===== src/rtl/cpu_pkg.sv =====
// cpu_pkg
// Shared definitions for the multi-cycle controller: default bus widths,
// opcode encodings, the sequencer state enum and the decoded opcode class.
// No ports.
package cpu_pkg;

  localparam int CPU_ADDR_WIDTH = 32;
  localparam int CPU_DATA_WIDTH = 32;

  localparam logic [6:0] OP_REG    = 7'b0110011;
  localparam logic [6:0] OP_IMM    = 7'b0010011;
  localparam logic [6:0] OP_LOAD   = 7'b0000011;
  localparam logic [6:0] OP_STORE  = 7'b0100011;
  localparam logic [6:0] OP_BRANCH = 7'b1100011;
  localparam logic [6:0] OP_HALT   = 7'b1111111;

  typedef enum logic [2:0] {
    S_IDLE,
    S_FETCH,
    S_DECODE,
    S_EXECUTE,
    S_MEM,
    S_WRITEBACK,
    S_HALT,
    S_TRAP
  } state_e;

  // One-hot opcode class; all zero means the opcode is illegal.
  typedef struct packed {
    logic is_reg;
    logic is_imm;
    logic is_load;
    logic is_store;
    logic is_branch;
    logic is_halt;
  } op_class_t;

endpackage


===== src/rtl/multicycle_controller_if.sv =====
// multicycle_controller_if
// Instruction- and data-memory handshake bundle.
//   imem_req/imem_addr   controller -> imem   fetch request and address
//   imem_ready/imem_rdata imem -> controller  fetched word valid
//   dmem_req/dmem_we     controller -> dmem   data access, store when we=1
//   dmem_ready           dmem -> controller   data access complete
// master: controller side, slave: memory side.
interface multicycle_controller_if
  import cpu_pkg::*;
#(
  parameter int ADDR_WIDTH = CPU_ADDR_WIDTH,
  parameter int DATA_WIDTH = CPU_DATA_WIDTH
);
  logic                  imem_req;
  logic [ADDR_WIDTH-1:0] imem_addr;
  logic                  imem_ready;
  logic [DATA_WIDTH-1:0] imem_rdata;
  logic                  dmem_req;
  logic                  dmem_we;
  logic                  dmem_ready;

  modport master (
    output imem_req, imem_addr, dmem_req, dmem_we,
    input  imem_ready, imem_rdata, dmem_ready
  );

  modport slave (
    input  imem_req, imem_addr, dmem_req, dmem_we,
    output imem_ready, imem_rdata, dmem_ready
  );
endinterface


===== src/rtl/multicycle_controller_opcode_decoder.sv =====
// opcode_decoder
// Combinational opcode classifier.
//   opcode_i   in   instruction[6:0]
//   class_o    out  one-hot opcode class
//   illegal_o  out  opcode matches no known class
module opcode_decoder
  import cpu_pkg::*;
(
  input  logic [6:0] opcode_i,
  output op_class_t  class_o,
  output logic       illegal_o
);

  always_comb begin
    class_o           = '0;
    class_o.is_reg    = (opcode_i == OP_REG);
    class_o.is_imm    = (opcode_i == OP_IMM);
    class_o.is_load   = (opcode_i == OP_LOAD);
    class_o.is_store  = (opcode_i == OP_STORE);
    class_o.is_branch = (opcode_i == OP_BRANCH);
    class_o.is_halt   = (opcode_i == OP_HALT);
  end

  assign illegal_o = (class_o == '0);

endmodule


===== src/rtl/multicycle_controller.sv =====
// multicycle_controller
// Multi-cycle sequencer: walks each instruction through fetch, decode,
// execute, memory and writeback; owns PC, instruction register and the
// retired-instruction counter.
//   clock, reset          rising-edge clock, synchronous active-high reset
//   start, boot_addr      leave IDLE and fetch from boot_addr
//   mem                   imem/dmem handshake (master modport)
//   instruction           latched instruction register
//   regfile_read_en/write_en, alu_en   datapath strobes
//   branch_taken/target   ALU branch result, sampled in EXECUTE
//   pc, halted, trap, retired          status
//
// state     | meaning
// S_IDLE    | waiting for start, all strobes low
// S_FETCH   | imem_req until imem_ready, latch instruction
// S_DECODE  | read source registers, classify opcode
// S_EXECUTE | ALU cycle, branches resolve here
// S_MEM     | dmem_req until dmem_ready
// S_WRITEBACK | write rd (unless x0), advance pc
// S_HALT    | HALT executed, frozen until reset
// S_TRAP    | illegal opcode, frozen until reset
module multicycle_controller
  import cpu_pkg::*;
#(
  parameter int ADDR_WIDTH = CPU_ADDR_WIDTH,
  parameter int DATA_WIDTH = CPU_DATA_WIDTH
) (
  input  logic                   clock,
  input  logic                   reset,
  input  logic                   start,
  input  logic [ADDR_WIDTH-1:0]  boot_addr,
  multicycle_controller_if.master mem,
  output logic [DATA_WIDTH-1:0]  instruction,
  output logic                   regfile_read_en,
  output logic                   regfile_write_en,
  output logic                   alu_en,
  input  logic                   branch_taken,
  input  logic [ADDR_WIDTH-1:0]  branch_target,
  output logic [ADDR_WIDTH-1:0]  pc,
  output logic                   halted,
  output logic                   trap,
  output logic [31:0]            retired
);

  state_e                state_q, state_d;
  logic [ADDR_WIDTH-1:0] pc_q, pc_d;
  logic [DATA_WIDTH-1:0] ir_q, ir_d;
  logic [31:0]           retired_q, retired_d;
  op_class_t             op_class;
  logic                  op_illegal;
  logic [ADDR_WIDTH-1:0] pc_next_seq;

  opcode_decoder u_opcode_decoder (
    .opcode_i  (ir_q[6:0]),
    .class_o   (op_class),
    .illegal_o (op_illegal)
  );

  // Wraps modulo 2^ADDR_WIDTH by truncation.
  assign pc_next_seq = pc_q + ADDR_WIDTH'(4);

  always_comb begin
    state_d   = state_q;
    pc_d      = pc_q;
    ir_d      = ir_q;
    retired_d = retired_q;
    case (state_q)
      S_IDLE: begin
        if (start) begin
          pc_d    = boot_addr;
          state_d = S_FETCH;
        end
      end
      S_FETCH: begin
        if (mem.imem_ready) begin
          ir_d    = mem.imem_rdata;
          state_d = S_DECODE;
        end
      end
      S_DECODE: begin
        if (op_illegal)           state_d = S_TRAP;
        else if (op_class.is_halt) state_d = S_HALT;
        else                      state_d = S_EXECUTE;
      end
      S_EXECUTE: begin
        if (op_class.is_reg || op_class.is_imm) begin
          state_d = S_WRITEBACK;
        end else if (op_class.is_load || op_class.is_store) begin
          state_d = S_MEM;
        end else begin
          pc_d      = branch_taken ? branch_target : pc_next_seq;
          retired_d = retired_q + 32'd1;
          state_d   = S_FETCH;
        end
      end
      S_MEM: begin
        if (mem.dmem_ready) begin
          if (op_class.is_store) begin
            pc_d      = pc_next_seq;
            retired_d = retired_q + 32'd1;
            state_d   = S_FETCH;
          end else begin
            state_d = S_WRITEBACK;
          end
        end
      end
      S_WRITEBACK: begin
        pc_d      = pc_next_seq;
        retired_d = retired_q + 32'd1;
        state_d   = S_FETCH;
      end
      S_HALT:  state_d = S_HALT;
      S_TRAP:  state_d = S_TRAP;
      default: state_d = S_IDLE;
    endcase
  end

  always_ff @(posedge clock) begin
    if (reset) begin
      state_q   <= S_IDLE;
      pc_q      <= '0;
      ir_q      <= '0;
      retired_q <= '0;
    end else begin
      state_q   <= state_d;
      pc_q      <= pc_d;
      ir_q      <= ir_d;
      retired_q <= retired_d;
    end
  end

  // Moore outputs: decoded from registered state only.
  assign mem.imem_req     = (state_q == S_FETCH);
  assign mem.imem_addr    = pc_q;
  assign mem.dmem_req     = (state_q == S_MEM);
  assign mem.dmem_we      = (state_q == S_MEM) && op_class.is_store;
  assign regfile_read_en  = (state_q == S_DECODE);
  assign alu_en           = (state_q == S_EXECUTE);
  assign regfile_write_en = (state_q == S_WRITEBACK) && (ir_q[11:7] != 5'd0);
  assign halted           = (state_q == S_HALT);
  assign trap             = (state_q == S_TRAP);
  assign instruction      = ir_q;
  assign pc               = pc_q;
  assign retired          = retired_q;

endmodule


===== src/flat_wrapper.sv =====
// flat-port wrapper written by rule: the top's interface ports become plain ports
module multicycle_controller_flat import cpu_pkg::*;
#(
  parameter int ADDR_WIDTH = CPU_ADDR_WIDTH,
  parameter int DATA_WIDTH = CPU_DATA_WIDTH
)
  (clock, reset, start, boot_addr, instruction, regfile_read_en, regfile_write_en, alu_en, branch_taken, branch_target, pc, halted, trap, retired, mem_imem_req, mem_imem_addr, mem_dmem_req, mem_dmem_we, mem_imem_ready, mem_imem_rdata, mem_dmem_ready);
  multicycle_controller_if #(.ADDR_WIDTH(ADDR_WIDTH), .DATA_WIDTH(DATA_WIDTH)) mem_i ();
  input  logic clock;
  input  logic reset;
  input  logic start;
  input  logic [ADDR_WIDTH-1:0] boot_addr;
  output logic [DATA_WIDTH-1:0] instruction;
  output logic regfile_read_en;
  output logic regfile_write_en;
  output logic alu_en;
  input  logic branch_taken;
  input  logic [ADDR_WIDTH-1:0] branch_target;
  output logic [ADDR_WIDTH-1:0] pc;
  output logic halted;
  output logic trap;
  output logic [31:0] retired;
  output wire logic [$bits(mem_i.imem_req)-1:0] mem_imem_req;
  output wire logic [$bits(mem_i.imem_addr)-1:0] mem_imem_addr;
  output wire logic [$bits(mem_i.dmem_req)-1:0] mem_dmem_req;
  output wire logic [$bits(mem_i.dmem_we)-1:0] mem_dmem_we;
  input wire logic [$bits(mem_i.imem_ready)-1:0] mem_imem_ready;
  input wire logic [$bits(mem_i.imem_rdata)-1:0] mem_imem_rdata;
  input wire logic [$bits(mem_i.dmem_ready)-1:0] mem_dmem_ready;
  assign mem_imem_req = mem_i.imem_req;
  assign mem_imem_addr = mem_i.imem_addr;
  assign mem_dmem_req = mem_i.dmem_req;
  assign mem_dmem_we = mem_i.dmem_we;
  assign mem_i.imem_ready = mem_imem_ready;
  assign mem_i.imem_rdata = mem_imem_rdata;
  assign mem_i.dmem_ready = mem_dmem_ready;
  multicycle_controller #(.ADDR_WIDTH(ADDR_WIDTH), .DATA_WIDTH(DATA_WIDTH)) u_core (.clock(clock), .reset(reset), .start(start), .boot_addr(boot_addr), .mem(mem_i), .instruction(instruction), .regfile_read_en(regfile_read_en), .regfile_write_en(regfile_write_en), .alu_en(alu_en), .branch_taken(branch_taken), .branch_target(branch_target), .pc(pc), .halted(halted), .trap(trap), .retired(retired));
endmodule

===== config.mk =====
export PLATFORM = asap7
export DESIGN_NAME = multicycle_controller_flat
export DESIGN_NICKNAME = d
export VERILOG_FILES = /design/src/rtl/cpu_pkg.sv /design/src/rtl/multicycle_controller_if.sv /design/src/rtl/multicycle_controller_opcode_decoder.sv /design/src/rtl/multicycle_controller.sv /design/src/flat_wrapper.sv
export SDC_FILE = /design/constraint.sdc
export NUM_CORES = 1
export LEC_CHECK = 0
export BUFFER_PORTS_ARGS = -buffer_cell BUFx2_ASAP7_75t_R
export CAP_MARGIN = 20
export CORE_MARGIN = 1
export CORE_UTILIZATION = 45
export CORNER = WC
export CTS_BUF_LIST = BUFx2_ASAP7_75t_R BUFx4_ASAP7_75t_R BUFx8_ASAP7_75t_R
export DETAILED_ROUTE_END_ITERATION = 16
export GPL_ROUTABILITY_DRIVEN = 0
export HOLD_SLACK_MARGIN = 6.0
export PLACE_DENSITY = 0.84
export SLEW_MARGIN = 20
export SYNTH_ARGS = -nofsm -noshare
export SYNTH_HDL_FRONTEND = slang
export SYNTH_SLANG_ARGS = --single-unit

===== constraint.sdc =====
# times in ps, capacitances in fF
create_clock -name clock -period 1270 [get_ports clock]
set_clock_uncertainty 5 [all_clocks]
set_input_delay 190.5 -clock clock [delete_from_list [all_inputs] [get_ports clock]]
set_output_delay 190.5 -clock clock [all_outputs]
set_load 10 [all_outputs]

; ---- Word level (Yosys, flattened, before mapping)
; Cells that the tools add are included.
; Widths: inputs -> output; s select.
[classes]
add_sub_neg = 2
n_eq_ne = 19
muxes = 21
n_reduce_logical = 13
[ops]
columns = cell, count
row1 = $mux 32, 10
row2 = $pmux 32 s4, 1
row3 = $pmux 32 s3, 1
row4 = $add 32x1->32 const B, 1
row5 = $add 32x3->32 const B, 1
row6 = $mux 3, 8
row7 = $pmux 3 s8, 1
row8 = $eq 7x6->1 const B, 2
row9 = $eq 7x7->1 const B, 2
row10 = $eq 3x3->1 const B, 4
row11 = $eq 7x2->1 const B, 1
row12 = $eq 7x5->1 const B, 1
row13 = $eq 3x2->1 const B, 2
row14 = $logic_not 6->1, 1
row15 = $ne 2x1->1 const B, 3
row16 = $ne 2x2->1 const B, 3
row17 = $reduce_and 6->1, 1
row18 = $reduce_and 5->1, 1
row19 = $reduce_bool 5->1, 1
row20 = $reduce_bool 4->1, 1
row21 = $eq 3x1->1 const B, 1
row22 = $logic_not 3->1, 1
row23 = $reduce_and 3->1, 1
row24 = $reduce_bool 3->1, 1
row25 = 3 further kinds, 5
[totals]
regBits = 99
input_bits = 102
out_inout_bits = 136
elab_cells = 59

; ---- Longest topological paths before layout
; Gate-level depths: netlist (run 1).
[logic_depth]
word_depth = 5
mapped_depth = 10
depth_no_buf = 7

; ---- By module
; A second synthesis (run 1) with hierarchy kept.
[hier_totals]
cells_unflattened = 868
area_unflattened_um2 = 100.369
[by_module_without_submodules]
columns = mod, n_inst, cells_each, area_per_inst_um2, seq_area_each_um2
row1 = multicycle_controller, 1, 852, 98.969, 28.868
row2 = opcode_decoder, 1, 16, 1.400, 0.000

; ---- Worst setup path after synthesis (run 1)
; OpenSTA, ideal clock, no wires.
[synth_path]
path_kind = register -> output
startpoint = register u_core.state_q[2]
endpoint = output mem_dmem_we
arrival_time_ps = 373.4
required_ps = 1074.5
path_slack_ps = 701.1
path_stages_with_launch = 5
path_buffers = 1
path_cell_list = DFFHQNx1 -> INVx1 -> AND3x1 -> BUFx2 -> AND4x1
[synth_between]
elab_chain_len = 2
[synth_rtl]
columns = item, line
row1 = "start, declared", multicycle_controller.sv:45  ; state_e state_q, state_d;
row2 = "start signal, assigned", multicycle_controller.sv:125  ; state_q <= state_d;
row3 = $eq 3x3->1, --
row4 = via mem_dmem_req, flat_wrapper.sv:25  ; output wire logic [$bits(mem_i.dmem_req)-1:0] mem_dmem_req;
row5 = $logic_and 1x1->1, multicycle_controller.sv:136  ; assign mem.dmem_we = (state_q == S_MEM) && op_class.is_store;
row6 = "end, declared", flat_wrapper.sv:26  ; output wire logic [$bits(mem_i.dmem_we)-1:0] mem_dmem_we;
; The timed path passes the listed nets, and every way through them passes these cells.

; ---- Final worst setup path (run 1)
[layout_path]
startpoint = register u_core.state_q[1]
endpoint = register u_core.retired_q[0], in the netlist u_core.retired[0]
[layout_between]
elab_chain_len = 3
word_cells_on_any_way = 10
classes_between = eq/ne (7) / mux (1) / reduce/logical (2)
[layout_rtl]
columns = item, line
row1 = $eq 3x3->1 or $eq 3x2->1 (tied branches), multicycle_controller.sv:67  ; case (state_q)
row2 = $ne 2x1->1 (no line) (tied with other cells), --
row3 = $reduce_and 5->1 (no line), --
row4 = "end signal, assigned", multicycle_controller.sv:128  ; retired_q <= retired_d;
row5 = "end, declared", multicycle_controller.sv:48  ; logic [31:0] retired_q, retired_d;
; Several ways; a longest one is shown, not always the timed one.
; A chain may end at the register's enable or synchronous reset.

==> results of run 1 <==
## final cells by class
type                    instances  area (sq um)
clock buffers                  10          1.09
clock inverters                 6         0.481
fillers                      1019          94.8
inverters                     109          4.80
multi-input cells             454          48.2
flip-flops and latches         99          28.9
well taps                     104          3.03
repair buffers                246          18.1
## flip-flops by register name (all words and copies together) (netlist names)
| signal | flops |
|---|---|
| u_core.retired | 32 |
| u_core.mem.imem_addr | 32 |
| u_core.state_q | 3 |
| u_core.instruction | 32 |
## critical path, delay by kind of cell, from the launching register on
kind,cells,cell delay (ps)
buffers and inverters,2,204
AOI/OAI and AO/OA,1,120
and+or+nand+nor,4,260
DFF,1,141
xor gates and xnor gates,1,60
## layout by cell type, fill, tap and decap left out
cell type  instances
INVx5              2
AND3x1            29
AOI21x1           12
NOR3x1             3
BUFx2            244
DFFHQNx1          99
OR5x1             16
BUFx6f             1
XNOR2x2           15
BUFx10             1
OA22x2             1
AND4x1             9
OR3x1             44
OA211x2           45
NAND2x1           28
AO222x2            4
AOI211x1           1
INVx3              2
AO21x1            59
AO221x1           13
AOI22x1           11
INVx2              2
NOR2x1            14
AO32x1            15
INVx1            108
OA21x2            37
AND2x2            18
BUFx4              9
AOI221x1           6
AO31x2             1
BUFx8              1
OR2x2             14
AND5x1             3
INVx4              1
OR4x1             36
OAI21x1           20
## Yosys cell counts
cell type | instances | share of area [%]
NOR3x1 | 3 | 0.53
OA211x2 | 45 | 5.7
DFFHQNx1 | 99 | 32
OR2x2 | 14 | 1.3
AND4x1 | 9 | 1.0
XNOR2x2 | 15 | 2.6
AO32x1 | 15 | 1.9
NAND2x1 | 28 | 2.7
BUFx2 | 126 | 10
AOI22x1 | 11 | 1.8
OR3x1 | 44 | 4.2
AO21x1 | 59 | 5.7
OR4x1 | 36 | 4.0
AND2x2 | 18 | 1.7
AOI211x1 | 1 | 0.19
AOI221x1 | 6 | 1.3
BUFx6f | 2 | 0.32
AO222x2 | 4 | 0.77
OR5x1 | 16 | 2.0
OA22x2 | 1 | 0.16
AO31x2 | 1 | 0.26
NOR2x1 | 14 | 1.3
AND5x1 | 3 | 0.38
OAI21x1 | 20 | 2.6
AND3x1 | 29 | 2.8
INVx1 | 109 | 5.2
OA21x2 | 37 | 4.1
AO221x1 | 13 | 2.1
AOI21x1 | 12 | 1.5
## per-layer routing
layer | share of wire, % | vias up | track usage [%]
M7 | 0 | - | 0
M6 | 0 | 0 | 0
M5 | 4.1 | 0 | 2.87
M4 | 17 | 120 | 5.69
M3 | 43 | 737 | 19.1
M2 | 35 | 4117 | 23.6
M1 | - | 2981 | -
## final timing paths
| check | startpoint | end | slack (ps) | depth (start not counted) |
|---|---|---|---|---|
| worst max-delay path | u_core.state_q[1] | u_core.retired[0] | 451 | 8 |
| worst min register to register | u_core.retired[24] | u_core.retired[24] | 89 | 1 |
| worst min-delay path | u_core.retired[24] | u_core.retired[24] | 89 | 1 |
| worst max register to register | u_core.state_q[1] | u_core.retired[0] | 451 | 8 |
## metrics by stage
stage               cell area, sq um  setup slack, ps  std cells  hold slack, ps  total power [W]
global route                     105              419       1028            92.7         0.000445
finish                           105              451       1028            88.6         0.000433
detailed placement               103              471       1010            87.3         0.000395
CTS                              104              462       1026            88.1         0.000432
floorplan                       91.3              701        790            81.6         0.000369
global placement                 103              494       1010            87.5         0.000393
## power groups by stage
| stage | Sequential, W | Clock, W | Combinational, W |
|---|---|---|---|
| 4_1_cts | 0.000123 | 0.0000401 | 0.000269 |
| 5_1_grt | 0.000125 | 0.0000428 | 0.000278 |
| 3_3_place_gp | 0.000126 | 0 | 0.000267 |
| 3_5_place_dp | 0.000126 | 0 | 0.000269 |
| 6_report | 0.000123 | 0.0000399 | 0.000270 |
| 2_1_floorplan | 0.000121 | 0 | 0.000248 |
## kinds of logic (layout without fill, tap and decap cells)
| kind of cell | Yosys count | count (layout) | synth area share, % |
|---|---|---|---|
| compound gates | 225 | 225 | 28.1 |
| buf+inv | 237 | 371 | 15.6 |
| xor+xnor | 15 | 15 | 2.63 |
| flops | 99 | 99 | 31.6 |
| simple gates | 214 | 214 | 22.1 |
==> results.py, run 1 <==
metrics = {
    "pwr": {
        "peakVddDrop_v": 0.00169,
        "internal_power_w": 0.000205,
        "clock_power_share_pct": 9.2,
        "leakagePower_nw": 1360,
        "combPwrFrac_pct": 62.3,
        "p_seq_share_pct": 28.5,
        "switching_share_pct": 52.4,
        "p_per_area_mw_per_mm2": 4140,
        "p_sw_w": 0.000227,
    },
    "critical_path": {
        "critPathRequiredTime_ps": 1344,
        "arrival_ps": 892,
        "path_class": "flip-flop to flip-flop",
        "slowest_delay_ps": 141,
        "crit_chain": "NOR2x1 > NAND2x1 > INVx1 > AOI221x1 > OR3x1 > BUFx2 > XNOR2x2 > AND2x2",
        "start_kind": "flip-flop",
        "crit_fanout": 17,
        "crit_path_top_delay_cell": "DFFHQNx1",
        "end_kind": "flip-flop",
    },
    "synth": {
        "netlist_area_sq_um": 91.3,
        "synth_nets": 892,
        "synth_seq_cells": 99,
        "yosysSeqAreaShare_pct": 31.6,
        "syn_area_per_cell_sq_um": 0.116,
        "synth_cell_type_count": 29,
        "yosys_warnings": 1,
        "syn_inst": 790,
    },
    "clocking": {
        "cts_buffers": 9,
        "cts_root_buffer": "BUFx4",
        "cts.path.max_buffers": 2,
        "htree_levels": 3,
        "postCtsSetupBuffers": 0,
        "postCtsResizedCells": 0,
        "cts.sinks": 99,
        "clk_latency_ps": 99,
        "cts_tree": "built",
        "cts.clk_slew.worst_paths_ps": 47,
        "cts_hold_buf": 0,
    },
    "global_route": {
        "grt_pass1_vias": 7178,
        "grt_max_degree": 53,
        "grt_overflow_total": 0,
        "grt_pass1_wl_mm": 3.58,
        "grt_usage_pct": 10.4,
    },
    "die": {
        "dieArea_sq_um": 264,
        "core-area_sq_um": 199,
        "rows": 52,
        "io_pins": 238,
        "dieWidth_microns": 16.2,
        "initial_core_util_pct": 45.8,
        "die_h_microns": 16.2,
    },
    "sta": {
        "fmax_mhz": 1220,
        "min_period_ps": 819,
        "fin_setup_tns_ps": 0,
        "post-route-period-util_pct": 64.5,
        "drv_slew": 0,
        "setup_viol": 0,
        "rsz0062_at_grt": "false",
        "worst_pin_slew_ps": 233,
        "max-slew-margin-rel_pct": 27.1,
        "hold_viol": 0,
    },
    "place": {
        "port_buffers": 237,
        "hpwl_mm": 1.76,
    },
    "detailed_routing": {
        "route.m4.wl_microns": 398,
        "routed_wl_mm": 2.35,
        "first_iter_violations": 251,
        "m2_length_microns": 832,
        "routed-wl-m3_mm": 1.02,
        "viasPerCell": 7.74,
        "drc": 0,
        "wl_per_cell_microns": 2.29,
        "num_vias": 7955,
        "firstDrtPassIters": 4,
        "final_antenna_net_count": 0,
    },
    "finish": {
        "post-route-util_pct": 52.5,
        "num_antenna_cells": 0,
        "drive_gt1_share_pct": 43.1,
        "nNetsFinal": 1021,
        "synthToLayoutAreaGrowth_pct": 14.6,
    },
    "hold_path": {
        "hold_class": "flip-flop to flip-flop",
    },
    "flow_run": {
        "cap_violations": 0,
    },
    "run_status": {
        "status": "completed",
    },
}
(Power assumes the default switching activity.)
==> run 2, diff against run 1 <==
Clock period 1270 ps to 770 ps, I/O delays scaled along.
==> run 2 against run 1 <==
  * Combinational power is 69% higher
  * Clock-buffer cell count is 2 higher
  * Via count is 0.43% lower
==> results.py, run 2 (same netlist as run 1, synthesis figures left out) <==
metrics = {
    "run_status": {
        "status": "completed",
    },
    "detailed_routing": {
        "final_antenna_net_count": 0,
        "drc": 0,
        "first_iter_violations": 256,
        "viasPerCell": 7.62,
        "routed_wl_mm": 2.32,
        "wl_per_cell_microns": 2.23,
        "num_vias": 7921,
        "firstDrtPassIters": 4,
    },
    "critical_path": {
        "crit_top_cell": "OA21x2",
        "arrival_ps": 723,
        "end_kind": "flip-flop",
        "regToRegSetupSlack_ps": 120,
        "crit_fanout": 13,
        "crit_chain": "NOR2x1 > NAND2x1 > INVx1 > AO32x1 > OR3x1 > BUFx2 > OA21x2 > OA21x2",
        "timing.rr.end": "u_core.retired[28]",
        "crit_path_top_delay_cell": "AO32x1",
        "reg2reg_from": "u_core.state_q[0]",
        "critPathRequiredTime_ps": 843,
        "rr_worst_depth": 8,
        "path_buf_inv": 2,
        "path_delay_family": "compound AO/OA/AOI/OAI gates",
        "cp_num_cells": 8,
        "worstSetupStartpoint": "u_core.state_q[0]",
        "start_kind": "flip-flop",
        "crit_end": "u_core.retired[28]",
        "path_class": "flip-flop to flip-flop",
        "slowest_delay_ps": 105,
    },
    "place": {
        "port_buffers": 237,
        "placed_cell_area_sq_um": 104,
        "hpwl_mm": 1.79,
    },
    "finish": {
        "num_antenna_cells": 0,
        "fillers": 1041,
        "layout_commonest_cell": "BUFx2",
        "synthToLayoutAreaGrowth_pct": 15.6,
        "multi_input_area_sq_um": 48.2,
        "drive_gt1_share_pct": 43.7,
        "post-route-util_pct": 53.0,
        "final_cell_mix": "253 x BUFx2, 108 x INVx1, 99 x DFFHQNx1, 59 x AO21x1, 45 x OA211x2",
        "nNetsFinal": 1032,
        "regArea_sq_um": 28.9,
        "final_cell_area_sq_um": 106,
    },
    "hold_path": {
        "hold_class": "primary input to flip-flop",
    },
    "sta": {
        "post-route-period-util_pct": 84.4,
        "max-slew-margin-rel_pct": 27.0,
        "min_period_ps": 650,
        "rsz0062_at_grt": "false",
        "holdWs_ps": 44.6,
        "drv_slew": 0,
        "fmax_mhz": 1540,
        "setup_viol": 0,
        "fin_setup_tns_ps": 0,
        "worst_pin_slew_ps": 234,
        "hold_viol": 0,
    },
    "global_route": {
        "grt_usage_pct": 10.3,
        "grt_overflow_total": 0,
        "grt_pass1_wl_mm": 3.53,
        "grt_max_degree": 50,
        "grt_pass1_vias": 7126,
    },
    "clocking": {
        "postCtsResizedCells": 0,
        "htree_levels": 3,
        "cts_hold_buf": 0,
        "cts_buffers": 9,
        "postCtsSetupBuffers": 0,
        "cts.sinks": 99,
        "cts_root_buffer": "BUFx4",
        "clk_latency_ps": 100,
        "cts.path.max_buffers": 2,
        "cts.clk_slew.worst_paths_ps": 49,
        "cts_tree": "built",
    },
    "pwr": {
        "peakVddDrop_v": 0.00243,
        "leakagePower_nw": 1390,
        "p_per_area_mw_per_mm2": 6830,
    },
    "die": {
        "dieWidth_microns": 16.2,
        "io_pins": 238,
        "rows": 52,
        "initial_core_util_pct": 45.8,
        "core-area_sq_um": 199,
        "die_h_microns": 16.2,
        "dieArea_sq_um": 264,
    },
    "flow_run": {
        "cap_violations": 0,
    },
}
[run 2: changes by cell type in the layout (fill, tap and decap cells not counted), sizes merged]
cell	before	now
BUF	256	269
INV	115	113
[run 2: stage by stage]
step / cells / power, W / worst slack [ps]
5_1_grt: 1039 / 0.000740 / 98.6
3_3_place_gp: 1020 / 0.000653 / 147
4_1_cts: 1039 / 0.000720 / 129
3_5_place_dp: 1023 / 0.000659 / 135
6_report: 1039 / 0.000721 / 120
2_1_floorplan: 790 / 0.000609 / 204
[run 2: cell type report]
| type | instances | area share [%] |
|---|---|---|
| repair buffers | 257 | 18.1 |
| clock buffers | 12 | 1.27 |
| clock inverters | 4 | 0.276 |
| inverters | 109 | 4.54 |
| flip-flops and latches | 99 | 27.3 |
| well taps | 104 | 2.87 |
| multi-input cells | 454 | 45.6 |
[run 2: how the worst min path moves through the flow]
stage | cells past startpoint | from | to | slack (ps)
floorplan | 1 | u_core.retired[24] | u_core.retired[24] | 82
global placement | 1 | u_core.retired[24] | u_core.retired[24] | 86
detailed placement | 1 | u_core.retired[24] | u_core.retired[24] | 88
CTS | 3 | boot_addr[11] | u_core.mem.imem_addr[11] | 44
global route | 3 | boot_addr[11] | u_core.mem.imem_addr[11] | 41
finish | 3 | boot_addr[11] | u_core.mem.imem_addr[11] | 45
[run 2: per-layer routing]
| layer | global-route usage, % | share of wire (%) | routed length, microns |
|---|---|---|---|
| M5 | 3.04 | 4.2 | 97 |
| M4 | 6.17 | 17 | 405 |
| M7 | 0 | 0 | 0 |
| M3 | 18.8 | 44 | 1020 |
| M6 | 0 | 0 | 0 |
| M2 | 22.5 | 35 | 802 |
[run 2: power breakdown]
| part | switching, W | internal (W) | total [W] | leakage, nW |
|---|---|---|---|---|
| registers | 0.0000249 | 0.000173 | 0.000198 | 260 |
| clock network | 0.0000406 | 0.0000260 | 0.0000666 | 26.6 |
| logic | 0.000308 | 0.000148 | 0.000456 | 1100 |
| total | 0.000373 | 0.000347 | 0.000721 | 1390 |
[run 2: worst register-to-register path: cells and delay by family (launching register included)]
kind	cells	stage delay (ps)
AND/OR/NAND/NOR	3	168
AO/OA/AOI/OAI	3	188
flip-flops	1	92
buffers and inverters	2	178
==> run 3, diff against run 2 <==
Settings changed: ABC_AREA set to 1, PLACE_DENSITY 0.84 to 0.83.
Clock period 770 ps to 640 ps, I/O delays scaled along.
==> run 3 against run 2 <==
  * Power increased by 24%
  * Die area increased by 7.7%
  * Critical path depth decreased by 4
  * Clock power increased by 23%
  * Core utilization increased by 0.42 points
  * Via count increased by 0.42%
  * Routed wire length increased by 0.69%
  * Design area increased by 9.1%
  * First-iteration DRC count decreased by 13%
  * Non-clock buffer count decreased by 10
  * Sequential power increased by 25%
  * Critical path type is now flip-flop to output pin
==> results.py, run 3 <==
metrics = {
    "synth": {
        "syn_inst": 890,
        "synth_seq_cells": 99,
        "synth_commonest_cells": "121 x INVx1, 100 x NAND2x1, 99 x DFFHQNx1",
        "yosysSeqAreaShare_pct": 29.1,
        "synth_nets": 992,
        "netlist_area_sq_um": 99.3,
        "synth_top_flop_cell": "DFFHQNx1",
        "synth_compound_area_share_pct": 26.1,
        "yosys_warnings": 1,
        "synthSimpleGateAreaFrac_pct": 30.1,
        "synth_most_common_cell": "INVx1",
        "synth_largest_area_cell": "DFFHQNx1",
        "synthXorXnorAreaFrac_pct": 0.807,
        "syn_area_per_cell_sq_um": 0.112,
        "synth_cell_type_count": 33,
        "synth_comb_area_leader": "simple AND/OR/NAND/NOR gates",
        "yosys-top-cells-area": "DFFHQNx1 29%, NAND2x1 8.8%, NOR2x1 7.1%",
        "async_reset_ff_share_pct": 0,
        "yosysTopAreaCellShare_pct": 29.1,
        "yosys.area_share.adder_pct": 0,
    },
    "critical_path": {
        "regToRegSetupSlack_ps": 73,
        "path_class": "flip-flop to output pin",
        "reg2reg_from": "u_core.state_q[1]",
        "arrival_ps": 499,
        "crit_fanout": 29,
        "timing.rr.end": "u_core.mem.imem_addr[7]",
        "worstSetupStartpoint": "u_core.state_q[1]",
        "start_kind": "flip-flop",
        "slowest_delay_ps": 137,
        "crit_path_top_delay_cell": "DFFHQNx1",
        "end_kind": "output pin",
        "crit_chain": "NOR2x1 > AND2x2 > BUFx3 > BUFx2",
        "critPathRequiredTime_ps": 539,
        "rr_worst_depth": 8,
    },
    "finish": {
        "multi_input_area_sq_um": 56.7,
        "fillers": 1136,
        "drive_gt1_share_pct": 37.1,
        "layout_commonest_cell": "BUFx2",
        "nNetsFinal": 1144,
        "num_antenna_cells": 0,
        "regArea_sq_um": 28.9,
        "synthToLayoutAreaGrowth_pct": 15.9,
        "fin_cells": 1154,
        "final_cell_mix": "240 x BUFx2, 120 x INVx1, 100 x NAND2x1, 99 x DFFHQNx1, 81 x NOR2x1",
    },
    "detailed_routing": {
        "final_antenna_net_count": 0,
        "route.m4.wl_microns": 292,
        "routed_wl_mm": 2.34,
        "wl_per_cell_microns": 2.02,
        "drc": 0,
        "viasPerCell": 6.89,
        "num_vias": 7954,
        "first_iter_violations": 222,
        "routed-wl-m3_mm": 1.03,
        "firstDrtPassIters": 3,
        "m2_length_microns": 866,
    },
    "die": {
        "initial_core_util_pct": 46.0,
        "io_pins": 238,
        "dieArea_sq_um": 284,
        "dieWidth_microns": 16.9,
        "core-area_sq_um": 216,
        "rows": 54,
        "die_h_microns": 16.9,
    },
    "sta": {
        "post-route-worst-setup-slack_ps": 39.8,
        "rsz0062_at_grt": "false",
        "post-route-period-util_pct": 93.8,
        "hold_viol": 0,
        "drv_slew": 0,
        "min_period_ps": 600,
        "setup_viol": 0,
        "holdWs_ps": 19.2,
        "fmax_mhz": 1670,
        "fin_setup_tns_ps": 0,
        "worst_pin_slew_ps": 237,
        "max-slew-margin-rel_pct": 25.9,
    },
    "pwr": {
        "p_sw_w": 0.000485,
        "p_per_area_mw_per_mm2": 7760,
        "clock_power_share_pct": 9.1,
        "combPwrFrac_pct": 63.2,
        "internal_power_w": 0.000408,
        "peakVddDrop_v": 0.00336,
        "p_seq_share_pct": 27.6,
        "leakagePower_nw": 1440,
        "switching_share_pct": 54.2,
    },
    "place": {
        "dpl_worst_slack_ps": 77.4,
        "hpwl_mm": 1.81,
        "port_buffers": 237,
        "dp_cells": 1137,
    },
    "clocking": {
        "cts_hold_buf": 0,
        "cts.clk_slew.worst_paths_ps": 48,
        "postCtsSetupBuffers": 0,
        "clk_latency_ps": 103,
        "postCtsResizedCells": 0,
        "cts_buffers": 9,
        "cts_tree": "built",
        "cts_root_buffer": "BUFx4",
        "cts.path.max_buffers": 2,
        "htree_levels": 3,
        "cts.sinks": 99,
    },
    "global_route": {
        "grt_usage_pct": 9.83,
        "grt_pass1_wl_mm": 3.64,
        "grt_overflow_total": 0,
        "grt_pass1_vias": 7696,
        "grt_max_degree": 63,
    },
    "run_status": {
        "status": "completed",
    },
    "hold_path": {
        "whs_path_depth": 3,
        "hold_class": "primary input to flip-flop",
        "hold_end": "u_core.mem.imem_addr[11]",
        "hp-start": "boot_addr[11]",
    },
    "flow_run": {
        "cap_violations": 0,
    },
}
-- run 3: changes by cell type in the layout (fill, tap and decap cells not counted), sizes merged, moves of 13 or more --
cell,before,now
INV,113,131
BUF,269,256
OR3,44,19
AND2,18,33
NAND2,28,106
AOI21,12,58
XNOR2,15,0
OR4,36,4
OR5,16,0
NAND3,0,14
AND3,29,43
NOR2,14,84
-- run 3: kinds of logic (layout without fill, tap and decap cells) --
family	Yosys count	after routing
compound gates	233	233
xor+xnor	5	5
buf+inv	234	390
flops	99	99
simple gates	319	319
-- run 3: worst max-delay path by stage --
stage,to,slack (ps),cells past startpoint
2_1_floorplan,u_core.retired[27],107,9
3_3_place_gp,u_core.retired[7],86,8
3_5_place_dp,u_core.retired[7],77,8
4_1_cts,alu_en,7,4
5_1_grt,alu_en,17,4
6_report,alu_en,40,4
-- run 3: power by group through the flow --
| stage | Clock [W] | Combinational (W) | Sequential, W |
|---|---|---|---|
| after floorplan | 0 | 0.000518 | 0.000245 |
| after global placement | 0 | 0.000561 | 0.000253 |
| after detailed placement | 0 | 0.000565 | 0.000254 |
| after CTS | 0.0000828 | 0.000566 | 0.000247 |
| after global routing | 0.0000868 | 0.000587 | 0.000250 |
| final | 0.0000817 | 0.000565 | 0.000247 |
-- run 3: metal layers --
metal / vias to the layer above / global-route usage (%) / share of wire, %
M1: 3152 / - / -
M2: 4092 / 21.9 / 37
M3: 542 / 18.0 / 44
M4: 168 / 4.35 / 13
M5: 0 / 4.06 / 6.4
M6: 0 / 0 / 0
M7: - / 0 / 0
-- run 3: stage by stage --
stage / utilization (%) / cell area, sq um / total power, W
6_report: 53.4 / 115 / 0.000894
5_1_grt: 53.4 / 115 / 0.000924
4_1_cts: 53.1 / 115 / 0.000896
3_5_place_dp: 52.1 / 112 / 0.000819
3_3_place_gp: 52.1 / 112 / 0.000814
2_1_floorplan: - / 99.3 / 0.000763
-- run 3: final cells by class --
type	instances	area share (%)
clock buffer	9	0.798
clock inverter	6	1.11
inverter	128	5.00
multi-input combinational	557	49.2
sequential	99	25.1
tap	108	2.73
timing repair buffer	247	16.1
-- run 3: worst max-delay path, delay by kind of cell (launching register included) --
family	cells	cell delay, ps
DFF	1	137
and+or+nand+nor	2	111
buffers and inverters	2	143
